===== src/rtl/split_add_serial.sv =====
// rtl/split_add_serial.sv - chunk-serial extending adder, valid/ready on both sides, one op in flight
// Defining SPLIT_ADD_SERIAL_CARRY_EN adds the sum_carry output (carry out of the last chunk).
module split_add_serial #(
  parameter int OP_W    = 7,
  parameter int SUM_W   = 13,
  parameter int CHUNK_W = 3,
  parameter int SIGNED  = 1
) (
  input  logic             clk,
  input  logic             reset_n,
  input  logic             in_valid,
  output logic             in_ready,
  input  logic [OP_W-1:0]  op0,
  input  logic [OP_W-1:0]  op1,
  output logic             out_valid,
  input  logic             out_ready,
  output logic [SUM_W-1:0] sum0
`ifdef SPLIT_ADD_SERIAL_CARRY_EN
  ,
  output logic             sum_carry
`endif
);
  localparam int NCH    = (SUM_W + CHUNK_W - 1) / CHUNK_W;
  localparam int LAST_W = SUM_W - (NCH - 1) * CHUNK_W;
  localparam int KW     = (NCH > 1) ? $clog2(NCH) : 1;

  typedef enum logic [1:0] {IDLE, RUN, DONE} state_t;

  state_t             state, state_nxt;
  logic [KW-1:0]      idx;
  logic [SUM_W-1:0]   opa, opb, ext0, ext1, sum_nxt;
  logic [CHUNK_W-1:0] a_ch, b_ch;
  logic [CHUNK_W:0]   ch_sum;
  logic               carry, chunk_co, last_chunk, capture;

  assign last_chunk = (idx == KW'(NCH - 1));
  assign capture    = (state == IDLE) && in_valid;

  always_ff @(posedge clk or negedge reset_n) begin
    if (!reset_n) state <= IDLE;
    else          state <= state_nxt;
  end

  always_comb begin
    state_nxt = state;
    case (state)
      IDLE:    if (in_valid) state_nxt = RUN;
      RUN:     if (last_chunk) state_nxt = DONE;
      DONE:    if (out_ready) state_nxt = IDLE;
      default: state_nxt = IDLE;
    endcase
  end

  // in_ready is gated by reset_n so it reads 0 while reset is held
  always_comb begin
    in_ready  = 1'b0;
    out_valid = 1'b0;
    case (state)
      IDLE:    in_ready = reset_n;
      DONE:    out_valid = 1'b1;
      default: ;
    endcase
  end

  always_comb begin
    if (SIGNED != 0) begin
      ext0 = SUM_W'($signed(op0));
      ext1 = SUM_W'($signed(op1));
    end else begin
      ext0 = SUM_W'(op0);
      ext1 = SUM_W'(op1);
    end
  end

  // Bits past SUM_W in the last chunk read as zero, so the carry lands at bit LAST_W
  always_comb begin
    a_ch    = '0;
    b_ch    = '0;
    sum_nxt = sum0;
    for (int j = 0; j < CHUNK_W; j++) begin
      if (int'(idx) * CHUNK_W + j < SUM_W) begin
        a_ch[j] = opa[int'(idx) * CHUNK_W + j];
        b_ch[j] = opb[int'(idx) * CHUNK_W + j];
      end
    end
    ch_sum = {1'b0, a_ch} + {1'b0, b_ch} + {{CHUNK_W{1'b0}}, carry};
    for (int j = 0; j < CHUNK_W; j++) begin
      if (int'(idx) * CHUNK_W + j < SUM_W) sum_nxt[int'(idx) * CHUNK_W + j] = ch_sum[j];
    end
    chunk_co = last_chunk ? ch_sum[LAST_W] : ch_sum[CHUNK_W];
  end

  always_ff @(posedge clk or negedge reset_n) begin
    if (!reset_n) begin
      opa   <= '0;
      opb   <= '0;
      sum0  <= '0;
      carry <= 1'b0;
      idx   <= '0;
    end else if (capture) begin
      opa   <= ext0;
      opb   <= ext1;
      carry <= 1'b0;
      idx   <= '0;
    end else if (state == RUN) begin
      sum0  <= sum_nxt;
      carry <= chunk_co;
      if (!last_chunk) idx <= idx + KW'(1);
    end
  end

`ifdef SPLIT_ADD_SERIAL_CARRY_EN
  assign sum_carry = carry;
`endif

endmodule


===== config.mk =====
export PLATFORM = asap7
export DESIGN_NAME = split_add_serial
export DESIGN_NICKNAME = d
export VERILOG_FILES = /design/src/rtl/split_add_serial.sv
export SDC_FILE = /design/constraint.sdc
export NUM_CORES = 1
export LEC_CHECK = 0
export BUFFER_PORTS_ARGS = -buffer_cell BUFx3_ASAP7_75t_R
export CAP_MARGIN = 25
export CORE_UTILIZATION = 45
export CORNER = TC
export CTS_CLUSTER_SIZE = 10
export DETAILED_ROUTE_END_ITERATION = 7
export HOLD_SLACK_MARGIN = 2.0
export PLACE_DENSITY = 0.68
export SETUP_SLACK_MARGIN = 50.0
export SYNTH_ARGS = -nofsm -noshare
export SYNTH_HDL_FRONTEND = slang
export SYNTH_SLANG_ARGS = --single-unit

===== constraint.sdc =====
# times in ps, capacitances in fF
create_clock -name clk -period 1160 [get_ports clk]
set_clock_uncertainty 5 [all_clocks]
set_input_delay 0 -clock clk [delete_from_list [all_inputs] [get_ports clk]]
set_output_delay 0 -clock clk [all_outputs]
set_load 3 [all_outputs]

=== Yosys cells after proc, flatten, opt, wreduce, memory -nomap -nowiden ===
Cells that the tools add are included.

* Bits in registers: 33

* Add/subtract/negate cells: 5
* Multipliers: 1
* $lt $le $gt $ge: 9
* Eq/ne operators: 7
* Mux-type cells: 48
* Bitwise operators: 1
* Reductions and logical operators: 9

{| class="wikitable"
|+ Operator list
! cell !! count
|-
| $lt A32 B5 Y1 const B || 3
|-
| $ge A32 B1 Y1 const B || 2
|-
| $lt A32 B6 Y1 const B || 2
|-
| $bwmux W13 || 3
|-
| $mux W13 || 3
|-
| $add A32 B2 Y32 const B || 1
|-
| $mux W1 || 26
|-
| $bmux W1 S4 || 6
|-
| $demux W1 S4 || 3
|-
| $mux W3 || 3
|-
| $add A5 B2 Y6 const B || 1
|-
| $ge A6 B1 Y1 const B || 1
|-
| $lt A6 B5 Y1 const B || 1
|-
| $mux W2 || 3
|-
| $ne A2 B2 Y1 const B || 3
|-
| $pmux W2 S3 || 1
|-
| $mul A3 B2 Y5 const B || 1
|-
| $add A3 B3 Y4 || 1
|-
| $add A4 B1 Y4 || 1
|-
| $logic_and A1 B1 Y1 || 4
|-
| $reduce_and A2 Y1 || 2
|-
| $add A3 B1 Y3 const B || 1
|-
| $eq A3 B3 Y1 const B || 1
|-
| $reduce_and A3 Y1 || 1
|-
| 6 further kinds || 6
|}

=== Longest topological paths before layout ===
Gate-level depths: netlist of the first run.

* Word-level depth: 14
* Mapped depth: 11
* Gate-level depth less buffers: 11

=== Least setup slack after synthesis of the first run ===
OpenSTA, ideal clock, no wires.

* Kind: flip-flop to flip-flop
* Start: reg idx[0]
* End: reg sum0[6]
* Setup time: 24.1 ps
* Arrival time: 380.9 ps
* Data required time: 1,130.9 ps
* Path slack: 750.0 ps
* Stages on the path, launching flop included: 10
* Buffers on the path: 1
* Cell sequence: DFFASRHQNx1 -> INVx1 -> BUFx2 -> OR3x1 -> OA222x2 -> AO221x1 -> OAI21x1 -> FAx1 -> AND4x1 -> AOI21x1

* Cells in the longest elaborated chain, start to end: 13
* Elaborated cells between the ends (all ways): 53

{| class="wikitable"
|+ RTL lines
! what !! line !! RTL
|-
| from (decl) || 30 || <nowiki>logic [KW-1:0] idx;</nowiki>
|-
| from (signal assigned) || 108 || <nowiki>if (!last_chunk) idx <= idx + KW'(1);</nowiki>
|-
| $mul A3 B2 Y5 * || n/a ||
|-
| parallel branches: the longest is 11 deep, another holds $add A32 B2 Y32 || n/a ||
|-
| $mux W13 * || 88 || <nowiki>if (int'(idx) * CHUNK_W + j < SUM_W) sum_nxt[int'(idx) * CHUNK_W + j] = ch_sum[j];</nowiki>
|-
| to (signal assigned) || 106 || <nowiki>sum0 <= sum_nxt;</nowiki>
|-
| to (decl) || 17 || <nowiki>output logic [SUM_W-1:0] sum0</nowiki>
|}

Every way passes the cells marked *. The select of a mux whose other input is x is not followed.
A chain may end at the register's enable or synchronous reset.

=== Final worst setup path of the first run ===
Ends and elaborated chain as after synthesis.

==> results of run 1 <==
==> worst reg2reg max path, stage by stage (launching register included) <==
cell and delay (ps):
DFFASRHQNx1_ASAP7_75t_R 111, INVx1_ASAP7_75t_R 69, AND2x2_ASAP7_75t_R 52, AOI21x1_ASAP7_75t_R 18, OA222x2_ASAP7_75t_R 41, NAND3x1_ASAP7_75t_R 9, AO32x1_ASAP7_75t_R 36, FAx1_ASAP7_75t_R 108
AND4x1_ASAP7_75t_R 43, AOI21x1_ASAP7_75t_R 13
==> cells by family after synthesis <==
kind of cell,count (synthesis),synth area share [%]
adders and majority gates,2,1.22
other,1,0.159
AOI/OAI and AO/OA,61,24.2
buffers and inverters,37,7.41
xor gates and xnor gates,3,1.75
and+or+nand+nor,68,22.6
DFF,31,42.7
==> metal layers <==
metal / track usage (%) / vias up
M1: - / 867
M7: 0 / -
M6: 0 / 0
M2: 15.6 / 1164
M3: 14.7 / 98
M5: 2.73 / 0
M4: 2.54 / 26
==> sequential cells by signal (all words and copies together) (netlist names) <==
register,count
sum0,11
carry,1
opa,7
idx,3
opb,7
state,2
==> metrics by stage <==
stage | power [uW] | utilization [%] | instance area (sq um) | worst slack (ps)
after global placement | 220 | 54.9 | 32.3 | 643
after CTS | 249 | 62.1 | 36.5 | 635
final | 249 | 62.1 | 36.5 | 639
after global routing | 259 | 62.1 | 36.5 | 613
after floorplan | 200 | - | 28.9 | 750
after detailed placement | 221 | 54.9 | 32.3 | 637
==> what timing repair did <==
| item | in CTS | in global routing |
|---|---|---|
| hold buffers | 48 | 0 |
| hold endpoints to repair | 47 | 0 |
| gates resized for setup | 0 | 0 |
==> cell usage in the layout (no fill, tap or decap), types with 2 or more instances in the layout <==
master,netlist,final
NAND2x1_ASAP7_75t_R,9,9
AOI21x1_ASAP7_75t_R,6,6
AO21x1_ASAP7_75t_R,25,25
OR4x1_ASAP7_75t_R,8,8
OAI21x1_ASAP7_75t_R,3,3
OA222x2_ASAP7_75t_R,2,2
BUFx3_ASAP7_75t_R,3,32
AND3x1_ASAP7_75t_R,11,11
TIEHIx1_ASAP7_75t_R,1,31
INVx1_ASAP7_75t_R,24,24
OA21x2_ASAP7_75t_R,10,10
NAND3x1_ASAP7_75t_R,2,2
OA211x2_ASAP7_75t_R,8,8
AOI211x1_ASAP7_75t_R,2,2
DFFASRHQNx1_ASAP7_75t_R,31,31
OR3x1_ASAP7_75t_R,6,6
XNOR2x2_ASAP7_75t_R,3,3
OR2x2_ASAP7_75t_R,2,2
BUFx2_ASAP7_75t_R,10,55
NOR2x1_ASAP7_75t_R,16,16
AND2x2_ASAP7_75t_R,13,13
==> power by group <==
group	switching (uW)	internal, uW	total, uW	leakage, uW
clock	10.4	9.65	20.1	0.000784
sequential	18.4	54.8	73.2	0.00547
combinational	76.4	79.0	155	0.0183
==> layout make-up <==
class / count / area, sq um
clock buffer: 8 / 0.714
multi-input combinational: 134 / 13.7
sequential: 31 / 11.8
timing repair buffer: 80 / 6.30
inverter: 24 / 1.05
tie: 31 / 1.36
fill: 336 / 22.3
tap: 56 / 1.63
==> worst min-delay path by stage <==
stage	from	end	slack (ps)	depth (start not counted)
global placement	reset_n	opa[1]	10	1
global route	op1[0]	opb[0]	6	5
finish	op0[4]	opa[4]	9	5
detailed placement	reset_n	opa[1]	10	1
floorplan	reset_n	carry	-26	0
CTS	op0[4]	opa[4]	8	5
==> key figures, run 1 <==
Synth
  – Synth area leader: DFFASRHQNx1_ASAP7_75t_R
  – Most instantiated library cell after synthesis: DFFASRHQNx1_ASAP7_75t_R
  – Post-synthesis async set-or-reset flop share: 100%
  – Most common library cells after synthesis: DFFASRHQNx1_ASAP7_75t_R (31), AO21x1_ASAP7_75t_R (25), INVx1_ASAP7_75t_R (24)
  – Biggest area contributors in the synthesized netlist: DFFASRHQNx1_ASAP7_75t_R (43%), AO21x1_ASAP7_75t_R (7.9%), NOR2x1_ASAP7_75t_R (5.1%)
  – Synthesized flop and latch total: 31
  – Warnings, synthesis: 1
  – Sequential fraction of the synthesis area: between 40% and 50%
  – Top-area cell type share of the netlist area: 42.7%
  – Post-synth top flop: DFFASRHQNx1_ASAP7_75t_R
  – Library cells used by synthesis: 29
  – Mapped Cells: between 200 and 250
  – Avg Inst Size Synth: roughly 0.14 sq um
  – Total standard cell area after synthesis: roughly 28 sq um

STA
  – Number of setup violations in the final report: 0
  – Max transition margin: around 27%
  – Fin crit period: between 500 and 600 ps
  – Final Max Tran Viols: 0
  – Unrepaired setup endpoints after global routing: no
  – Final-layout worst hold slack: between 9 and 10 ps
  – Worst-margin pin slew: around 230 ps
  – Max Clk Rate: around 1900 MHz
  – Sum Neg Setup Slack: 0 ps
  – Number of hold violations in the final report: 0
  – Period Utilization, post-route: between 40% and 50%

Floorplanning
  – Area of the core region: a little under 60 sq um
  – Effective utilization at floorplan: around 47%
  – Ports placed on the boundary: 33
  – Width of the die: 9.82 microns
  – Height of the chip: ~9.8 microns
  – Row count: 28
  – DIE AREA: between 90 and 100 sq um

Drt
  – Number of violations reported at the end of detailed-routing iteration 0: 48
  – Avg Vias per Cell: 5.92
  – M2 routed wirelength after detailed routing: between 200 and 250 microns
  – Mean routed wirelength per cell: approximately 1.5 microns
  – Total routed wirelength: 532 microns
  – Wire length on M3: 262 microns
  – Detail Route M4 WL: 37 microns
  – Routed Antenna Nets: 0
  – First-pass DRT Iterations: 4
  – Top sig layer: M5
  – Total via count after detailed routing: approximately 2200
  – Remaining routing DRC violations: 0

CTS
  – Clk pin slew, worst setup/hold paths: a little under 30 ps
  – Max Buffers Root-to-Sink: 2
  – Clock latency on the worst-skew pair: between 50 and 60 ps
  – Root Buffer Master: BUFx2_ASAP7_75t_R
  – Post-CTS setup buffer count: 0
  – Number of buffers created by CTS: 5
  – CTS tree: built
  – Clock Sinks: 31
  – CTS H-tree depth: 2

Setup path
  – Slowest stage cell, crit path: DFFASRHQNx1_ASAP7_75t_R
  – Worst path required time: about 1200 ps
  – Origin of the critical flop-to-flop path: idx[0]
  – Maximum fanout encountered on the critical timing path: 16
  – Path depth of the worst reg2reg path: 9
  – Dominant delay contributor by cell family on the critical path: flip-flops
  – CP Class: reg2reg
  – Reg-to-reg critical path endpoint: sum0[6]
  – Timing endpoint of the critical path: sum0[6]
  – CP startpoint: idx[0]
  – Register-to-register setup slack: ~640 ps
  – Number of logic stages on the critical path including buffering: 9
  – Crit path largest cell delay: approximately 110 ps
  – Buffers plus inverters on the worst setup path: 1
  – Nature of the critical path endpoint: register
  – Kind of start point of the critical path: register
  – List of cells traversed by the critical path: INVx1, AND2x2, AOI21x1, OA222x2, NAND3x1, AO32x1, FAx1, AND4x1, AOI21x1
  – CP Data Arrival Time: between 500 and 600 ps
  – Library cell appearing most often on the critical path: AOI21x1_ASAP7_75t_R

Power
  – Largest vdd supply drop: about 1300 uV
  – Total power divided by cell area: roughly 7000 nW/um^2
  – LEAKAGE: about 0.025 uW

Placed design
  – Routability-driven placement congestion ratio: 0.527
  – Inst Count DP: a little over 300
  – Number of buffers added on ports: 32
  – Estimated wirelength of the detail-placed design: 365 microns

Worst hold path
  – Worst min path class: in2reg

Finish
  – Final non-filler cell total: between 300 and 400
  – Fraction of final layout cells with drive strength greater than 1: 41.6%
  – # diodes: 0
  – Net count, final: between 300 and 400
  – Area growth, synth to finish: 32.6%

GRT
  – Global-route usage over all layers: ~7.3%
  – Number of global-route vias before repair: 2083
  – Maximum number of pins on one net before global-route repair: 32
  – First-pass GRT wire length: around 920 microns
  – Aggregate global routing overflow: 0

Run
  – Maxcap violations: 0

Outcome
  – Run status: finished, final reports clean
(Power assumes the default switching activity.)
==> run 2, diff against run 1 <==
ABC_AREA = 1   (was default)
PLACE_DENSITY = 0.67   (was 0.68)
clock period = 510 ps   (was 1160 ps; I/O delays follow)
==> run 2 against run 1 <==
  * Cell count increased by 20%
  * Via count grew 14%
  * Register-to-register slack got worse by 560 ps
  * Critical path depth rose by 4
  * Largest cell class unchanged
  * Hold slack lost 3.1 ps
  * Highest routed layer unchanged
  * Critical endpoint is now sum0[5]
  * Fmax increased by 22%
  * Final area rose by 17%
  * Sequential cell count did not move
  * Global-route usage down 0.22 points
==> key figures, run 2 <==
Outcome
  – Run status: finished, final reports clean

STA
  – Number of setup violations in the final report: 0
  – Period Utilization, post-route: between 80% and 90%
  – Fin crit period: 427 ps
  – Unrepaired setup endpoints after global routing: no
  – Max Clk Rate: approximately 2300 MHz
  – Worst-margin pin slew: around 180 ps
  – Number of hold violations in the final report: 0
  – Sum Neg Setup Slack: 0 ps
  – Max transition margin: between 40% and 50%
  – Worst Setup Slack, final: 83.3 ps
  – Final Max Tran Viols: 0

Setup path
  – CP Data Arrival Time: ~460 ps
  – CP Class: reg2reg
  – Library cell appearing most often on the critical path: AOI21x1_ASAP7_75t_R
  – Worst path required time: approximately 540 ps
  – Origin of the critical flop-to-flop path: idx[0]
  – Nature of the critical path endpoint: register
  – List of cells traversed by the critical path: BUFx3, AND2x2, OR3x1, AOI21x1, AO21x1, NAND2x1, AOI21x1, FAx1, OAI21x1, INVx1, OAI21x1, NAND2x1, AOI21x1
  – Reg-to-reg critical path endpoint: sum0[5]
  – Number of logic stages on the critical path including buffering: 13
  – Slowest stage cell, crit path: DFFASRHQNx1_ASAP7_75t_R
  – Timing endpoint of the critical path: sum0[5]
  – CP startpoint: idx[0]
  – Kind of start point of the critical path: register
  – Buffers plus inverters on the worst setup path: 2
  – Path depth of the worst reg2reg path: 13
  – Crit path largest cell delay: 94 ps
  – Dominant delay contributor by cell family on the critical path: compound AO/OA/AOI/OAI gates
  – Maximum fanout encountered on the critical timing path: 19
  – Register-to-register setup slack: ~83 ps

Finish
  – Register bank with the most flops: sum0
  – Flip-flop count of the largest register after layout: 11
  – Leading cell type in the layout, fill and taps excluded: BUFx2_ASAP7_75t_R
  – Net count, final: between 300 and 400
  – Flip-flop and latch area: 11.8 sq um
  – # diodes: 0
  – Area of the multi-input gates: approximately 18 sq um
  – Fraction of final layout cells with drive strength greater than 1: between 30 and 40%
  – Top flop regs: sum0 (11), opa (7), opb (7)
  – Most frequent cells in the layout: BUFx2_ASAP7_75t_R (53), NOR2x1_ASAP7_75t_R (42), BUFx3_ASAP7_75t_R (41), INVx1_ASAP7_75t_R (35)
  – Fillers: between 400 and 500
  – Area growth, synth to finish: 29.6%

Synth
  – Post-synthesis async set-or-reset flop share: 100%
  – Mapped Cells: ~260
  – Synth area leader: DFFASRHQNx1_ASAP7_75t_R
  – Top-area cell type share of the netlist area: between 30% and 40%
  – Biggest area contributors in the synthesized netlist: DFFASRHQNx1_ASAP7_75t_R (36%), NOR2x1_ASAP7_75t_R (11%), AOI21x1_ASAP7_75t_R (7.8%)
  – Most common library cells after synthesis: NOR2x1_ASAP7_75t_R (42), INVx1_ASAP7_75t_R (35), DFFASRHQNx1_ASAP7_75t_R (31)
  – Sequential fraction of the synthesis area: approximately 36%
  – Library cells used by synthesis: 26
  – Most instantiated library cell after synthesis: NOR2x1_ASAP7_75t_R
  – Avg Inst Size Synth: 0.124 sq um
  – Total standard cell area after synthesis: roughly 33 sq um
  – Post-synth top flop: DFFASRHQNx1_ASAP7_75t_R
  – Synthesized flop and latch total: 31
  – Warnings, synthesis: 1

GRT
  – Number of global-route vias before repair: ~2300
  – Global-route usage over all layers: ~7.1%
  – Aggregate global routing overflow: 0
  – First-pass GRT wire length: between 1000 and 1500 microns
  – Maximum number of pins on one net before global-route repair: 32

Drt
  – Top sig layer: M5
  – Total routed wirelength: ~580 microns
  – Mean routed wirelength per cell: about 1.3 microns
  – First-pass DRT Iterations: 2
  – Routed Antenna Nets: 0
  – Total via count after detailed routing: 2466
  – Wire length on M3: between 200 and 300 microns
  – M2 routed wirelength after detailed routing: 239 microns
  – Detail Route M4 WL: between 30 and 40 microns
  – Number of violations reported at the end of detailed-routing iteration 0: 30
  – Remaining routing DRC violations: 0
  – Avg Vias per Cell: 5.63

CTS
  – Number of buffers created by CTS: 5
  – CTS tree: built
  – Root Buffer Master: BUFx2_ASAP7_75t_R
  – CTS-repair resized insts: 0
  – Max Buffers Root-to-Sink: 2
  – CTS H-tree depth: 2
  – Clock latency on the worst-skew pair: ~52 ps
  – Clk pin slew, worst setup/hold paths: 33 ps
  – Clock Sinks: 31

Placed design
  – Routability-driven placement congestion ratio: 0.558
  – Estimated wirelength of the detail-placed design: 439 microns
  – Post-placement setup slack: approximately 23 ps
  – Number of buffers added on ports: 32

Worst hold path
  – Worst min path class: in2reg

Floorplanning
  – Height of the chip: 10.5 microns
  – Effective utilization at floorplan: about 46%
  – DIE AREA: about 110 sq um
  – Area of the core region: between 70 and 80 sq um
  – Width of the die: around 11 microns
  – Row count: 31
  – Ports placed on the boundary: 33

Run
  – Maxcap violations: 0
## run 2: changes by cell type after synthesis, sizes merged, moves of 3 or more
cell	change
AND2	-5
AOI21	+16
INV	+14
NAND2	+15
NAND3	+3
NOR2	+26
OA211	-8
OAI21	+18
OR4	-8
## run 2: routing by layer
metal	vias to the layer above	GRT usage, %
M7	-	0
M6	0	0
M5	0	2.43
M4	26	1.75
M3	92	13.7
M2	1319	16.6
M1	1029	-
## run 2: worst min path at each step
stage | start | slack [ps] | cells after the start | end
final | op1[4] | 6 | 5 | opb[4]
after floorplan | reset_n | -26 | 0 | carry
after CTS | op1[4] | 4 | 5 | opb[4]
after detailed placement | reset_n | 11 | 1 | sum0[4]
after global routing | op1[4] | 4 | 5 | opb[4]
after global placement | reset_n | 11 | 1 | sum0[4]
## run 2: cell type report
cell class,count,area share [%]
well taps,62,4.25
flip-flops and latches,31,27.6
clock buffers,7,1.68
tie cells,31,3.18
inverters,38,4.04
multi-input cells,179,42.4
clock inverters,1,0.205
repair buffers,89,16.6
## run 2: kinds of logic (layout without fill, tap and decap cells)
family	count (synthesis)	in the layout	synth area share (%)
AOI/OAI and AO/OA	78	78	25.3
xor gates and xnor gates	3	3	1.51
adders and majority gates	1	1	0.621
buffers and inverters	53	135	9.14
DFF	31	31	35.8
other	1	31	0.133
and+or+nand+nor	97	97	27.5
## run 2: stage by stage
| stage | area, sq um | util (%) | instances | hold WS [ps] |
|---|---|---|---|---|
| after floorplan | 34.2 | - | 294 | -26.2 |
| after global placement | 38.2 | 53.8 | 381 | 11.4 |
| after detailed placement | 38.2 | 53.8 | 381 | 11.3 |
| after CTS | 42.6 | 60.0 | 438 | 4.31 |
| after global routing | 42.6 | 60.0 | 438 | 4.27 |
| final | 42.6 | 60.0 | 438 | 6.16 |
## run 2: tightest hold or removal path, stage by stage
cell                delay, ps
BUFx2_ASAP7_75t_R          15
BUFx3_ASAP7_75t_R          16
BUFx2_ASAP7_75t_R          17
AO21x1_ASAP7_75t_R         19
BUFx2_ASAP7_75t_R          17
## run 2: repair_timing
action	4_1_cts	5_1_grt
endpoints found under the hold margin	46	0
setup buffers	1	0
endpoints found under the setup margin	5	0
hold buffers	48	0
Power of run 2 is not shown: default switching activity piles up to over one toggle a cycle in this logic, so the estimate is an artifact.
